--- src/rtl/decode_issue_if.sv ---
// Issue-stage bus: FD-side accept handshake plus DX-side issue handshake and load-use inputs.
// Latency: none, wires only.
// Backpressure: ready_o toward FD, ready_i from DX.
interface decode_issue_if #(
   parameter int PCWidth      = 64,
   parameter int RegAddrWidth = 4
);
   // FD side
   logic [31:0]             instr_i;
   logic [PCWidth-1:0]      PC_i;
   logic                    valid_i;
   logic                    ready_o;
   // DX occupancy, used for load-use detection
   logic                    dx_valid_i;
   logic                    dx_MemRead_i;
   logic [RegAddrWidth-1:0] dx_rd_i;
   // DX side
   logic [31:0]             instr_o;
   logic [PCWidth-1:0]      PC_o;
   logic [RegAddrWidth-1:0] rd_o;
   logic [RegAddrWidth-1:0] rs1_o;
   logic [RegAddrWidth-1:0] rs2_o;
   logic                    valid_o;
   logic                    ready_i;

   // Issue stage view
   modport master (
      input  instr_i, PC_i, valid_i,
      input  dx_valid_i, dx_MemRead_i, dx_rd_i,
      input  ready_i,
      output ready_o,
      output instr_o, PC_o, rd_o, rs1_o, rs2_o, valid_o
   );

   // Surrounding pipeline view
   modport slave (
      output instr_i, PC_i, valid_i,
      output dx_valid_i, dx_MemRead_i, dx_rd_i,
      output ready_i,
      input  ready_o,
      input  instr_o, PC_o, rd_o, rs1_o, rs2_o, valid_o
   );
endinterface

--- src/rtl/decode_issue.sv ---
// Issue stage: 2-entry in-order skid buffer between FD and DX with load-use hold and stall counter.
// Latency: 1 cycle from accept to valid_o when no hazard; 1 instr/cycle sustained.
// Backpressure: ready_o from registered occupancy only; a drop of ready_i is absorbed by the skid entry.
module decode_issue #(
   parameter int PCWidth       = 64,
   parameter int RegAddrWidth  = 4,
   parameter int StallCntWidth = 16
) (
   input  logic                     clk_i,
   input  logic                     reset_ni,
   input  logic                     pipeline_flush,
   decode_issue_if.master           bus,
   output logic [StallCntWidth-1:0] stall_cnt_o
);

   typedef enum logic [1:0] {
      S_EMPTY = 2'd0,
      S_ONE   = 2'd1,
      S_TWO   = 2'd2
   } state_e;

   state_e                    state_q, state_d;
   logic [31:0]               head_instr_q, head_instr_d;
   logic [PCWidth-1:0]        head_pc_q, head_pc_d;
   logic [31:0]               skid_instr_q, skid_instr_d;
   logic [PCWidth-1:0]        skid_pc_q, skid_pc_d;
   logic [StallCntWidth-1:0]  stall_cnt_q, stall_cnt_d;

   logic                      head_vld;
   logic [RegAddrWidth-1:0]   head_rs1;
   logic [RegAddrWidth-1:0]   head_rs2;
   logic                      hazard;
   logic                      accept;
   logic                      issue;

   assign head_vld = (state_q != S_EMPTY);
   assign head_rs1 = head_instr_q[15 +: RegAddrWidth];
   assign head_rs2 = head_instr_q[20 +: RegAddrWidth];

   // Load-use check against DX; rs2 compared for every format, so it may stall needlessly but never misses
   assign hazard = head_vld & bus.dx_valid_i & bus.dx_MemRead_i & (bus.dx_rd_i != '0) &
                   ((bus.dx_rd_i == head_rs1) | (bus.dx_rd_i == head_rs2));

   assign bus.ready_o = (state_q != S_TWO) & reset_ni;
   assign bus.valid_o = head_vld & ~hazard & ~pipeline_flush;

   assign accept = bus.valid_i & bus.ready_o;
   assign issue  = bus.valid_o & bus.ready_i;

   // Head entry is always visible, even while withheld
   assign bus.instr_o   = head_instr_q;
   assign bus.PC_o      = head_pc_q;
   assign bus.rd_o      = head_instr_q[7 +: RegAddrWidth];
   assign bus.rs1_o     = head_rs1;
   assign bus.rs2_o     = head_rs2;
   assign stall_cnt_o   = stall_cnt_q;

   // Next occupancy and entry contents; flush empties and clears both entries and drops the input
   always_comb begin
      state_d      = state_q;
      head_instr_d = head_instr_q;
      head_pc_d    = head_pc_q;
      skid_instr_d = skid_instr_q;
      skid_pc_d    = skid_pc_q;
      if (pipeline_flush) begin
         state_d      = S_EMPTY;
         head_instr_d = '0;
         head_pc_d    = '0;
         skid_instr_d = '0;
         skid_pc_d    = '0;
      end else begin
         unique case (state_q)
            S_EMPTY: begin
               if (accept) begin
                  state_d      = S_ONE;
                  head_instr_d = bus.instr_i;
                  head_pc_d    = bus.PC_i;
               end
            end
            S_ONE: begin
               if (accept && issue) begin
                  head_instr_d = bus.instr_i;
                  head_pc_d    = bus.PC_i;
               end else if (accept) begin
                  state_d      = S_TWO;
                  skid_instr_d = bus.instr_i;
                  skid_pc_d    = bus.PC_i;
               end else if (issue) begin
                  state_d      = S_EMPTY;
               end
            end
            S_TWO: begin
               // ready_o is low here, so only an issue can move the buffer
               if (issue) begin
                  state_d      = S_ONE;
                  head_instr_d = skid_instr_q;
                  head_pc_d    = skid_pc_q;
               end
            end
            default: state_d = S_EMPTY;
         endcase
      end
   end

   // Saturating count of cycles the head is held back by a load-use hazard
   always_comb begin
      stall_cnt_d = stall_cnt_q;
      if (hazard && !pipeline_flush && (stall_cnt_q != '1)) begin
         stall_cnt_d = stall_cnt_q + StallCntWidth'(1);
      end
   end

   // State and entry registers with synchronous reset
   always_ff @(posedge clk_i) begin
      if (!reset_ni) begin
         state_q      <= S_EMPTY;
         head_instr_q <= '0;
         head_pc_q    <= '0;
         skid_instr_q <= '0;
         skid_pc_q    <= '0;
         stall_cnt_q  <= '0;
      end else begin
         state_q      <= state_d;
         head_instr_q <= head_instr_d;
         head_pc_q    <= head_pc_d;
         skid_instr_q <= skid_instr_d;
         skid_pc_q    <= skid_pc_d;
         stall_cnt_q  <= stall_cnt_d;
      end
   end

endmodule

--- src/flat_wrapper.sv ---
// flat-port wrapper written by rule: the top's interface ports become plain ports
module decode_issue_flat 
#(
   parameter int PCWidth       = 64,
   parameter int RegAddrWidth  = 4,
   parameter int StallCntWidth = 16
)
  (clk_i, reset_ni, pipeline_flush, stall_cnt_o, bus_instr_i, bus_PC_i, bus_valid_i, bus_dx_valid_i, bus_dx_MemRead_i, bus_dx_rd_i, bus_ready_i, bus_ready_o, bus_instr_o, bus_PC_o, bus_rd_o, bus_rs1_o, bus_rs2_o, bus_valid_o);
  decode_issue_if #(.PCWidth(PCWidth), .RegAddrWidth(RegAddrWidth)) bus_i ();
  input  logic clk_i;
  input  logic reset_ni;
  input  logic pipeline_flush;
  output logic [StallCntWidth-1:0] stall_cnt_o;
  input wire logic [$bits(bus_i.instr_i)-1:0] bus_instr_i;
  input wire logic [$bits(bus_i.PC_i)-1:0] bus_PC_i;
  input wire logic [$bits(bus_i.valid_i)-1:0] bus_valid_i;
  input wire logic [$bits(bus_i.dx_valid_i)-1:0] bus_dx_valid_i;
  input wire logic [$bits(bus_i.dx_MemRead_i)-1:0] bus_dx_MemRead_i;
  input wire logic [$bits(bus_i.dx_rd_i)-1:0] bus_dx_rd_i;
  input wire logic [$bits(bus_i.ready_i)-1:0] bus_ready_i;
  output wire logic [$bits(bus_i.ready_o)-1:0] bus_ready_o;
  output wire logic [$bits(bus_i.instr_o)-1:0] bus_instr_o;
  output wire logic [$bits(bus_i.PC_o)-1:0] bus_PC_o;
  output wire logic [$bits(bus_i.rd_o)-1:0] bus_rd_o;
  output wire logic [$bits(bus_i.rs1_o)-1:0] bus_rs1_o;
  output wire logic [$bits(bus_i.rs2_o)-1:0] bus_rs2_o;
  output wire logic [$bits(bus_i.valid_o)-1:0] bus_valid_o;
  assign bus_i.instr_i = bus_instr_i;
  assign bus_i.PC_i = bus_PC_i;
  assign bus_i.valid_i = bus_valid_i;
  assign bus_i.dx_valid_i = bus_dx_valid_i;
  assign bus_i.dx_MemRead_i = bus_dx_MemRead_i;
  assign bus_i.dx_rd_i = bus_dx_rd_i;
  assign bus_i.ready_i = bus_ready_i;
  assign bus_ready_o = bus_i.ready_o;
  assign bus_instr_o = bus_i.instr_o;
  assign bus_PC_o = bus_i.PC_o;
  assign bus_rd_o = bus_i.rd_o;
  assign bus_rs1_o = bus_i.rs1_o;
  assign bus_rs2_o = bus_i.rs2_o;
  assign bus_valid_o = bus_i.valid_o;
  decode_issue #(.PCWidth(PCWidth), .RegAddrWidth(RegAddrWidth), .StallCntWidth(StallCntWidth)) u_core (.clk_i(clk_i), .reset_ni(reset_ni), .pipeline_flush(pipeline_flush), .bus(bus_i), .stall_cnt_o(stall_cnt_o));
endmodule
--- config.mk ---
export PLATFORM = asap7
export DESIGN_NAME = decode_issue_flat
export DESIGN_NICKNAME = d
export VERILOG_FILES = /design/src/rtl/decode_issue_if.sv /design/src/rtl/decode_issue.sv /design/src/flat_wrapper.sv
export SDC_FILE = /design/constraint.sdc
export NUM_CORES = 1
export LEC_CHECK = 0
export BUFFER_PORTS_ARGS = -buffer_cell BUFx2_ASAP7_75t_R
export CAP_MARGIN = 20
export CORE_MARGIN = 2
export CORE_UTILIZATION = 55
export CORNER = WC
export DETAILED_ROUTE_END_ITERATION = 6
export HOLD_SLACK_MARGIN = 5.0
export PLACE_DENSITY = 0.8
export SLEW_MARGIN = 25
export SYNTH_ARGS = -nofsm -noshare
export SYNTH_HDL_FRONTEND = slang
export SYNTH_SLANG_ARGS = --single-unit
export TNS_END_PERCENT = 100
--- constraint.sdc ---
# times in ps, capacitances in fF
create_clock -name clk_i -period 535 [get_ports clk_i]
set_input_delay 80.25 -clock clk_i [delete_from_list [all_inputs] [get_ports clk_i]]
set_output_delay 80.25 -clock clk_i [all_outputs]
set_load 5 [all_outputs]
==> impl_metrics.csv, run 1 <==
group,metric,value,unit
timing,post-route-min-period,518,ps
floorplanning,io_pins,233,
finish,fillerInstances,1433,
min_path,whs_endpoint,"u_core.skid_pc_q[18]$_SDFFE_PP0P_",
drt,route.detailed.drc,0,
timing,rsz0062_at_grt,"true",
placement,dpl_cell_area,165,sq um
timing,fin_crit_sh,0.968,
clock_tree,cts_max_level,1,
global_route,grt_use_total,0.0924,
drt,postRouteAntennaNets,0,
drt,drt-initial-drc-count,333,
run,cap_viol_max_count,0,
synthesis,yosys_most_used_dff,"DFFHQNx1",
drt,avgRoutedWirePerCell,2.20,um
min_path,min_path_cells,3,
setup_path,cp.arrival,438,ps
drt,dr.pass1.iters,4,
global_route,grt_max_degree,140,
clock_tree,clkTransAtPathRegs,23,ps
finish,fin_cells,1646,
synthesis,synth_cell_types,29,
synthesis,ys_ff_latch,210,
floorplanning,core-area,291,sq um
setup_path,r2r_end,"u_core.bus.PC_o[39]$_SDFFE_PP0P_",
power_and_ir_drop,max-vdd-ir-drop,0.00217,V
global_route,grt_pass1_wl,5670,um
setup_path,startpoint_type,"flip-flop",
power_and_ir_drop,leakagePower,2.54,uW
synthesis,synth_area,163,sq um
setup_path,r2r_cells,8,
finish,final_layout_size_suffix_gt1_frac,0.436,
outcome,outcome,"completed",
floorplanning,start_util,0.560,
timing,finalSetupViolations,0,
synthesis,synthCells,1321,
synthesis,postSynthAreaPerCell,0.123,sq um
clock_tree,cts_buffers,27,
drt,vias,12000,
global_route,grt_overflow,0,
timing,finClkSkew,13.6,ps
clock_tree,cts_tree,"built",
drt,via_per_inst,7.28,
clock_tree,clock_latency,144,ps
global_route,grt_pass1_vias,10800,
synthesis,yosys_warnings,1,
floorplanning,fp-row-count,63,
clock_tree,cts-root-buf,"BUFx4",
synthesis,synth_fp_nets,1428,
floorplanning,dieArea,450,sq um
setup_path,critPathRequiredTime,455,ps
placement,hpwlAfterDp,2330,um
setup_path,path_class,"reg -> out",
placement,place.gp.congestion,0.544,
finish,multi_input_area,74.9,sq um
finish,area.sequential,61.2,sq um
floorplanning,die_h,21.2,um
timing,finalHoldViolations,0,
min_path,hp-start,"bus_PC_i[18]",
setup_path,r2r_setup_slack,25,ps
drt,wirelength,3620,um
clock_tree,clock-sinks,210,
timing,slew_headroom,0.381,
timing,timing.final.max_slew_violations,0,
finish,num_antenna_cells,0,
setup_path,reg2reg_from,"u_core.state_q[1]$_SDFFE_PP0P_",
floorplanning,die-width,21.2,um
timing,worst_pin_slew,198,ps
timing,hold_ws,14.1,ps
placement,placed_cells,1479,
finish,fin_nets,1609,
setup_path,cp_max_fo,3,
finish,areaGrowthSynthToFinish,11.4,%
min_path,hold_path.class,"in -> reg",
finish,fin_area,182,sq um
synthesis,synthArstFlopShare,0,
timing,max_freq,1930,MHz
placement,io_buffers,232,
setup_path,cp-end-kind,"output pin",
clock_tree,cts_buffer_depth,3,
synthesis,ys_seq_area_frac,0.376,
power_and_ir_drop,p_per_area,4250,nW/um^2
## worst max-delay path: stages, from the launching register on
cell      delay (ps)
DFFHQNx1          93
NAND2x1           44
AND4x1            60
OAI21x1           23
AND3x1            30
BUFx2             43
## cell type report
class                   count  area share
well taps                 126      0.0202
clock buffers              46      0.0361
flip-flops and latches    210       0.337
clock inverters             1    0.000402
inverters                 117      0.0283
repair buffers            380       0.165
multi-input cells         766       0.413
## state kept, by name (all words and copies together), names as in the netlist
name	count
u_core.skid_pc_q	64
u_core.skid_instr_q	32
u_core.state_q	2
u_core.stall_cnt_o	16
u_core.bus.instr_o	32
u_core.bus.PC_o	64
## cell usage after synthesis (7+ instances only)
cell	n	area [sq um]
AND2x2	14	1.22
AND3x1	111	9.71
AND4x1	7	0.714
AO21x1	196	17.1
BUFx12f	15	3.94
BUFx2	95	6.93
BUFx3	108	9.45
BUFx6f	10	1.46
DFFHQNx1	210	61.2
INVx1	117	5.12
NAND2x1	103	9.01
NOR2x1	99	8.66
OA211x2	194	22.6
XNOR2x2	9	1.44
XOR2x2	8	1.28
## worst max path at each step
| stage | startpoint | endpoint | slack, ps |
|---|---|---|---|
| floorplan | u_core.state_q[1]$_SDFFE_PP0P_ | u_core.skid_pc_q[14]$_SDFFE_PP0P_ | 85 |
| global placement | bus_dx_rd_i[2] | u_core.skid_pc_q[18]$_SDFFE_PP0P_ | 44 |
| detailed placement | bus_dx_rd_i[0] | u_core.skid_pc_q[0]$_SDFFE_PP0P_ | 40 |
| CTS | u_core.bus.instr_o[18]$_SDFFE_PP0P_ | bus_valid_o | 0.05 |
| global route | u_core.state_q[1]$_SDFFE_PP0P_ | bus_valid_o | -3 |
| finish | u_core.state_q[1]$_SDFFE_PP0P_ | bus_valid_o | 17 |
## what timing repair did
action | CTS | global route
setup buffers | 2 | 2
pin swaps | 1 | 1
gates cloned | 2 | 0
gates resized for setup | 3 | 1
hold buffers | 96 | 13
setup endpoints to repair | 2 | 2
hold endpoints to repair | 96 | 13
## layer usage
metal / vias to the layer above / global-route usage / wire [um]
M1: 4736 / - / -
M2: 6359 / 0.209 / 1370
M3: 732 / 0.180 / 1690
M4: 164 / 0.0348 / 394
M5: 0 / 0.0265 / 161
M6: 0 / 0 / 0
M7: - / 0 / 0
## metrics by stage
stage	total power [uW]	worst slack [ps]	utilization	setup TNS (ps)
after global placement	464	43.6	0.566	0
after detailed placement	464	40.2	0.566	0
after CTS	769	0.0474	0.614	0
after floorplan	446	85.3	-	0
final	771	17.0	0.624	0
after global routing	791	-3.19	0.624	-4.55
## cell usage in the layout (no fill, tap or decap), types with 8 or more instances in the layout
cell type,instances
AND2x2,14
AND3x1,111
AO21x1,196
BUFx2,364
BUFx6f,8
BUFx8,24
DFFHQNx1,210
INVx1,116
NAND2x1,102
NOR2x1,99
OA211x2,194
XNOR2x2,9
XOR2x2,8
## logic make-up after synthesis
kind of cell / share of synthesized area
simple gates: 0.192
flops: 0.376
buf+inv: 0.165
xor+xnor: 0.0167
compound gates: 0.251
## power breakdown
group	internal [uW]	total, uW	switching, uW
clock network	176	305	129
logic	41.1	88.9	46.0
registers	374	377	2.15
total	591	771	178
No activity file was read; power rests on OpenSTA's default activity.
==> run 2, diff against run 1 <==
- PLACE_DENSITY: 0.8 -> 0.78
==> impl_metrics.csv, run 2 (synthesis gave the netlist of run 1 again) <==
group,metric,value,unit
clock_tree,cts_buffers,27,
placement,placed_cells,1486,
floorplanning,core-area,291,sq um
timing,slew_headroom,0.280,
setup_path,startpoint_type,"flip-flop",
global_route,grt_use_total,0.0928,
global_route,use_m2,0.215,
global_route,gr-usage-m3,0.182,
global_route,grt_pass1_wl,5690,um
setup_path,r2r_setup_slack,12,ps
drt,dr.pass1.iters,4,
setup_path,path_class,"reg -> reg",
timing,finClkSkew,14.8,ps
timing,timing.final.max_slew_violations,0,
global_route,m4_usage,0.0311,
setup_path,r2r_cells,8,
setup_path,critPathBufInv,2,
min_path,hp-start,"bus_PC_i[21]",
floorplanning,fp-row-count,63,
outcome,outcome,"completed",
power_and_ir_drop,p_per_area,4140,nW/um^2
finish,layout_common_cells,"395 x BUFx2, 210 x DFFHQNx1, 196 x AO21x1",
setup_path,cp_max_fo,46,
power_and_ir_drop,max-vdd-ir-drop,0.00210,V
setup_path,cp_top_family,"compound AO/OA/AOI/OAI gates",
setup_path,crit_chain,"XOR2x2, AND4x1, OAI21x1, BUFx6f, AO21x2, BUFx6f, NAND2x1, OA211x2",
clock_tree,clock_latency,145,ps
clock_tree,clock-sinks,210,
setup_path,critPathRequiredTime,654,ps
global_route,grt_overflow,0,
power_and_ir_drop,leakagePower,2.56,uW
drt,wirelength,3720,um
power_and_ir_drop,p_total,760,uW
floorplanning,dieArea,450,sq um
setup_path,r2r_end,"u_core.skid_pc_q[39]$_SDFFE_PP0P_",
global_route,grt_pass1_vias,11000,
timing,fin_crit_sh,0.977,
drt,via_per_inst,7.24,
finish,num_antenna_cells,0,
setup_path,cp.arrival,641,ps
min_path,min_path_cells,3,
floorplanning,io_pins,233,
finish,fin_nets,1647,
finish,fillerInstances,1437,
timing,max_freq,1910,MHz
clock_tree,cts_max_level,1,
setup_path,cpPeakStageDelay,90,ps
min_path,hold_path.class,"in -> reg",
drt,route.detailed.drc,0,
run,cap_viol_max_count,0,
floorplanning,die_h,21.2,um
floorplanning,die-width,21.2,um
placement,place.gp.congestion,0.540,
timing,post-route-min-period,523,ps
floorplanning,start_util,0.560,
finish,fin_cells,1683,
setup_path,reg2reg_from,"u_core.bus.instr_o[22]$_SDFFE_PP0P_",
min_path,whs_endpoint,"u_core.skid_pc_q[21]$_SDFFE_PP0P_",
drt,vias,12200,
setup_path,cp-end-kind,"flip-flop",
timing,finalHoldViolations,0,
placement,io_buffers,232,
global_route,top_usage_layer,"M2",
clock_tree,clkTransAtPathRegs,23,ps
drt,drt-initial-drc-count,347,
timing,hold_ws,16.9,ps
timing,finalSetupViolations,0,
drt,postRouteAntennaNets,0,
finish,final_common_cell,"BUFx2",
drt,avgRoutedWirePerCell,2.21,um
global_route,grt_max_degree,79,
finish,final_layout_size_suffix_gt1_frac,0.450,
setup_path,cpMaxStageDelayCell,"DFFHQNx1",
timing,rsz0062_at_grt,"true",
clock_tree,cts-root-buf,"BUFx4",
clock_tree,cts_buffer_depth,3,
finish,areaGrowthSynthToFinish,12.5,%
timing,worst_pin_slew,231,ps
placement,hpwlAfterDp,2400,um
setup_path,cp_common_cell,"BUFx6f",
clock_tree,cts_tree,"built",
-- run 2: cell types whose count changed in the layout (fill, tap and decap cells not counted), sizes merged --
cell and change:
BUF +36, INV +1
-- run 2: metal layers --
| layer | routed length [um] | up-vias | share of wire |
|---|---|---|---|
| M7 | 0 | - | 0 |
| M6 | 0 | 0 | 0 |
| M5 | 164 | 0 | 0.044 |
| M4 | 428 | 155 | 0.12 |
| M3 | 1740 | 815 | 0.47 |
| M2 | 1390 | 6412 | 0.37 |
| M1 | - | 4811 | - |
-- run 2: area by class of cell --
class	instances	area [sq um]	share of cell area
multi-input cells	766	74.9	0.408
flip-flops and latches	210	61.2	0.334
repair buffers	418	32.1	0.175
clock buffers	44	6.14	0.0335
inverters	117	5.15	0.0281
well taps	126	3.67	0.0200
clock inverters	2	0.146	0.000795
-- run 2: power breakdown --
| group | internal [uW] | switching (uW) |
|---|---|---|
| combinational | 42.2 | 47.0 |
| sequential | 374 | 2.17 |
| clock | 163 | 130 |
-- run 2: how the worst max path moves through the flow --
stage / from / to / cells past startpoint
after global routing: u_core.bus.instr_o[22]$_SDFFE_PP0P_ / u_core.skid_pc_q[40]$_SDFFE_PP0P_ / 8
after CTS: u_core.bus.instr_o[17]$_SDFFE_PP0P_ / bus_valid_o / 5
after global placement: bus_dx_rd_i[2] / u_core.skid_instr_q[8]$_SDFFE_PP0P_ / 8
after detailed placement: bus_dx_rd_i[2] / u_core.skid_instr_q[14]$_SDFFE_PP0P_ / 8
final: u_core.bus.instr_o[22]$_SDFFE_PP0P_ / u_core.skid_pc_q[39]$_SDFFE_PP0P_ / 8
after floorplan: u_core.state_q[1]$_SDFFE_PP0P_ / u_core.skid_pc_q[14]$_SDFFE_PP0P_ / 9
-- run 2: stage by stage --
step	cell area [sq um]	util	setup WS [ps]	TNS [ps]
2_1_floorplan	163	-	85.3	0
5_1_grt	183	0.630	-3.21	-8.66
6_report	183	0.630	12.4	0
4_1_cts	179	0.616	0.716	0
3_3_place_gp	166	0.569	28.6	0
3_5_place_dp	166	0.569	18.4	0
-- run 2: worst register-to-register path, delay by kind of cell (launching register included) --
| kind | cells | stage delay (ps) |
|---|---|---|
| flops | 1 | 90 |
| compound gates | 3 | 144 |
| simple gates | 2 | 104 |
| xor+xnor | 1 | 58 |
| buf+inv | 2 | 104 |
-- run 2: what timing repair did --
item / in CTS / in global routing
setup buffers: 3 / 2
gates cloned: 1 / 0
endpoints found under the setup margin: 2 / 6
hold buffers: 96 / 48
pin swaps: 0 / 2
resized for setup: 2 / 2
endpoints found under the hold margin: 96 / 48
==> run 3, diff against run 2 <==
- BUFFER_PORTS_ARGS: -buffer_cell BUFx2_ASAP7_75t_R -> -buffer_cell BUFx4_ASAP7_75t_R
==> impl_metrics.csv, run 3 (synthesis gave the netlist of run 1 again) <==
group,metric,value,unit
min_path,hold_path.class,"in -> reg",
drt,avgRoutedWirePerCell,2.24,um
power_and_ir_drop,leakagePower,2.81,uW
finish,final_common_cell,"BUFx4",
setup_path,critPathRequiredTime,654,ps
clock_tree,cts_tree,"built",
finish,layout_common_cells,"235 x BUFx4, 210 x DFFHQNx1, 196 x AO21x1",
timing,hold_ws,28.4,ps
timing,rsz0062_at_grt,"true",
timing,finalSetupViolations,0,
finish,fin_nets,1599,
global_route,grt_pass1_wl,5700,um
timing,slew_headroom,0.341,
setup_path,reg2reg_from,"u_core.state_q[1]$_SDFFE_PP0P_",
global_route,grt_use_total,0.0930,
placement,io_buffers,232,
drt,vias,12100,
placement,placed_cells,1483,
timing,setup_ws,12.6,ps
setup_path,crit_end,"u_core.skid_pc_q[1]$_SDFFE_PP0P_",
clock_tree,cts-root-buf,"BUFx4",
drt,wirelength,3640,um
timing,timing.final.max_slew_violations,0,
drt,postRouteAntennaNets,0,
global_route,grt_overflow,0,
run,cap_viol_max_count,0,
setup_path,crit_chain,"BUFx3, NAND2x2, AND4x1, OAI21x1, BUFx2, AO21x2, BUFx6f, NAND2x1, OA211x2",
power_and_ir_drop,p_per_area,4010,nW/um^2
floorplanning,start_util,0.560,
setup_path,r2r_end,"u_core.skid_pc_q[1]$_SDFFE_PP0P_",
finish,areaGrowthSynthToFinish,14.3,%
placement,hpwlAfterDp,2430,um
setup_path,r2r_setup_slack,13,ps
placement,place_worst_setup_slack,19.1,ps
placement,place.gp.congestion,0.536,
setup_path,cp_top_family,"buffers and inverters",
power_and_ir_drop,max-vdd-ir-drop,0.00164,V
floorplanning,die_h,21.2,um
drt,via_per_inst,7.42,
timing,fin_crit_sh,0.976,
timing,finalHoldViolations,0,
clock_tree,cts_buffers,26,
setup_path,crit_path_start,"u_core.state_q[1]$_SDFFE_PP0P_",
finish,fillerInstances,1456,
setup_path,critPathBufInv,3,
finish,num_antenna_cells,0,
setup_path,path_class,"reg -> reg",
timing,post-route-min-period,522,ps
floorplanning,dieArea,450,sq um
setup_path,cp.arrival,641,ps
floorplanning,die-width,21.2,um
clock_tree,cts_max_level,1,
floorplanning,fp-row-count,63,
power_and_ir_drop,p_total,748,uW
finish,fin_cells,1629,
setup_path,cp-end-kind,"flip-flop",
setup_path,startpoint_type,"flip-flop",
setup_path,cpPeakStageDelay,92,ps
timing,worst_pin_slew,211,ps
drt,drt-initial-drc-count,339,
floorplanning,core-area,291,sq um
finish,fin_area,186,sq um
clock_tree,clkTransAtPathRegs,23,ps
clock_tree,clock-sinks,210,
setup_path,r2r_cells,9,
setup_path,crit_cells,9,
drt,route.detailed.drc,0,
outcome,outcome,"completed",
placement,dpl_cell_area,172,sq um
drt,dr.pass1.iters,4,
setup_path,cpMaxStageDelayCell,"DFFHQNx1",
floorplanning,io_pins,233,
clock_tree,clock_latency,140,ps
timing,finClkSkew,10.8,ps
finish,final_layout_size_suffix_gt1_frac,0.431,
setup_path,cp_max_fo,38,
global_route,grt_max_degree,99,
timing,max_freq,1910,MHz
clock_tree,cts_buffer_depth,3,
global_route,grt_pass1_vias,11100,
## run 3: per-layer routing
layer  track usage  share of wire  routed length (um)
M2           0.219           0.38                1390
M3           0.176           0.46                1660
M4          0.0362           0.13                 460
M5          0.0225          0.037                 136
M6               0              0                   0
M7               0              0                   0
## run 3: worst min-delay path by stage
stage / startpoint / endpoint / slack [ps] / cells after the start
3_3_place_gp: u_core.stall_cnt_o[15]$_SDFFE_PN0P_ / u_core.stall_cnt_o[15]$_SDFFE_PN0P_ / 111 / 2
5_1_grt: bus_instr_i[4] / u_core.skid_instr_q[4]$_SDFFE_PP0P_ / 16 / 3
6_report: bus_instr_i[11] / u_core.skid_instr_q[11]$_SDFFE_PP0P_ / 28 / 3
3_5_place_dp: u_core.stall_cnt_o[15]$_SDFFE_PN0P_ / u_core.stall_cnt_o[15]$_SDFFE_PN0P_ / 112 / 2
4_1_cts: bus_instr_i[11] / u_core.skid_instr_q[11]$_SDFFE_PP0P_ / 22 / 3
2_1_floorplan: u_core.stall_cnt_o[13]$_SDFFE_PN0P_ / u_core.stall_cnt_o[13]$_SDFFE_PN0P_ / 117 / 2
## run 3: power breakdown
group	switching (uW)	internal, uW
clock network	124	151
logic	45.9	47.8
registers	2.11	374
total	172	573
## run 3: through the flow
step            util  TNS (ps)
6_report       0.640         0
5_1_grt        0.640     -20.5
4_1_cts        0.636         0
3_5_place_dp   0.591         0
3_3_place_gp   0.591         0
2_1_floorplan      -         0
## run 3: area by class of cell
| cell class | count | area [sq um] | share of cell area |
|---|---|---|---|
| Clock inverter | 1 | 0.0729 | 0.000391 |
| Timing Repair Buffer | 371 | 35.7 | 0.191 |
| Inverter | 117 | 5.16 | 0.0277 |
| Clock buffer | 38 | 5.57 | 0.0299 |
| Tap cell | 126 | 3.67 | 0.0197 |
| Sequential cell | 210 | 61.2 | 0.329 |
| Multi-Input combinational cell | 766 | 75.0 | 0.402 |
## run 3: worst min-delay path, delay by kind of cell
kind            cells  cell delay [ps]
compound gates      1               47
buf+inv             2               61
## run 3: what timing repair did
action / 4_1_cts / 5_1_grt
pin swaps: 1 / 3
setup endpoints to repair: 2 / 8
cloned: 0 / 1
gates resized for setup: 5 / 8
setup buffers: 5 / 3
endpoints found under the hold margin: 96 / 0
hold buffers: 96 / 0
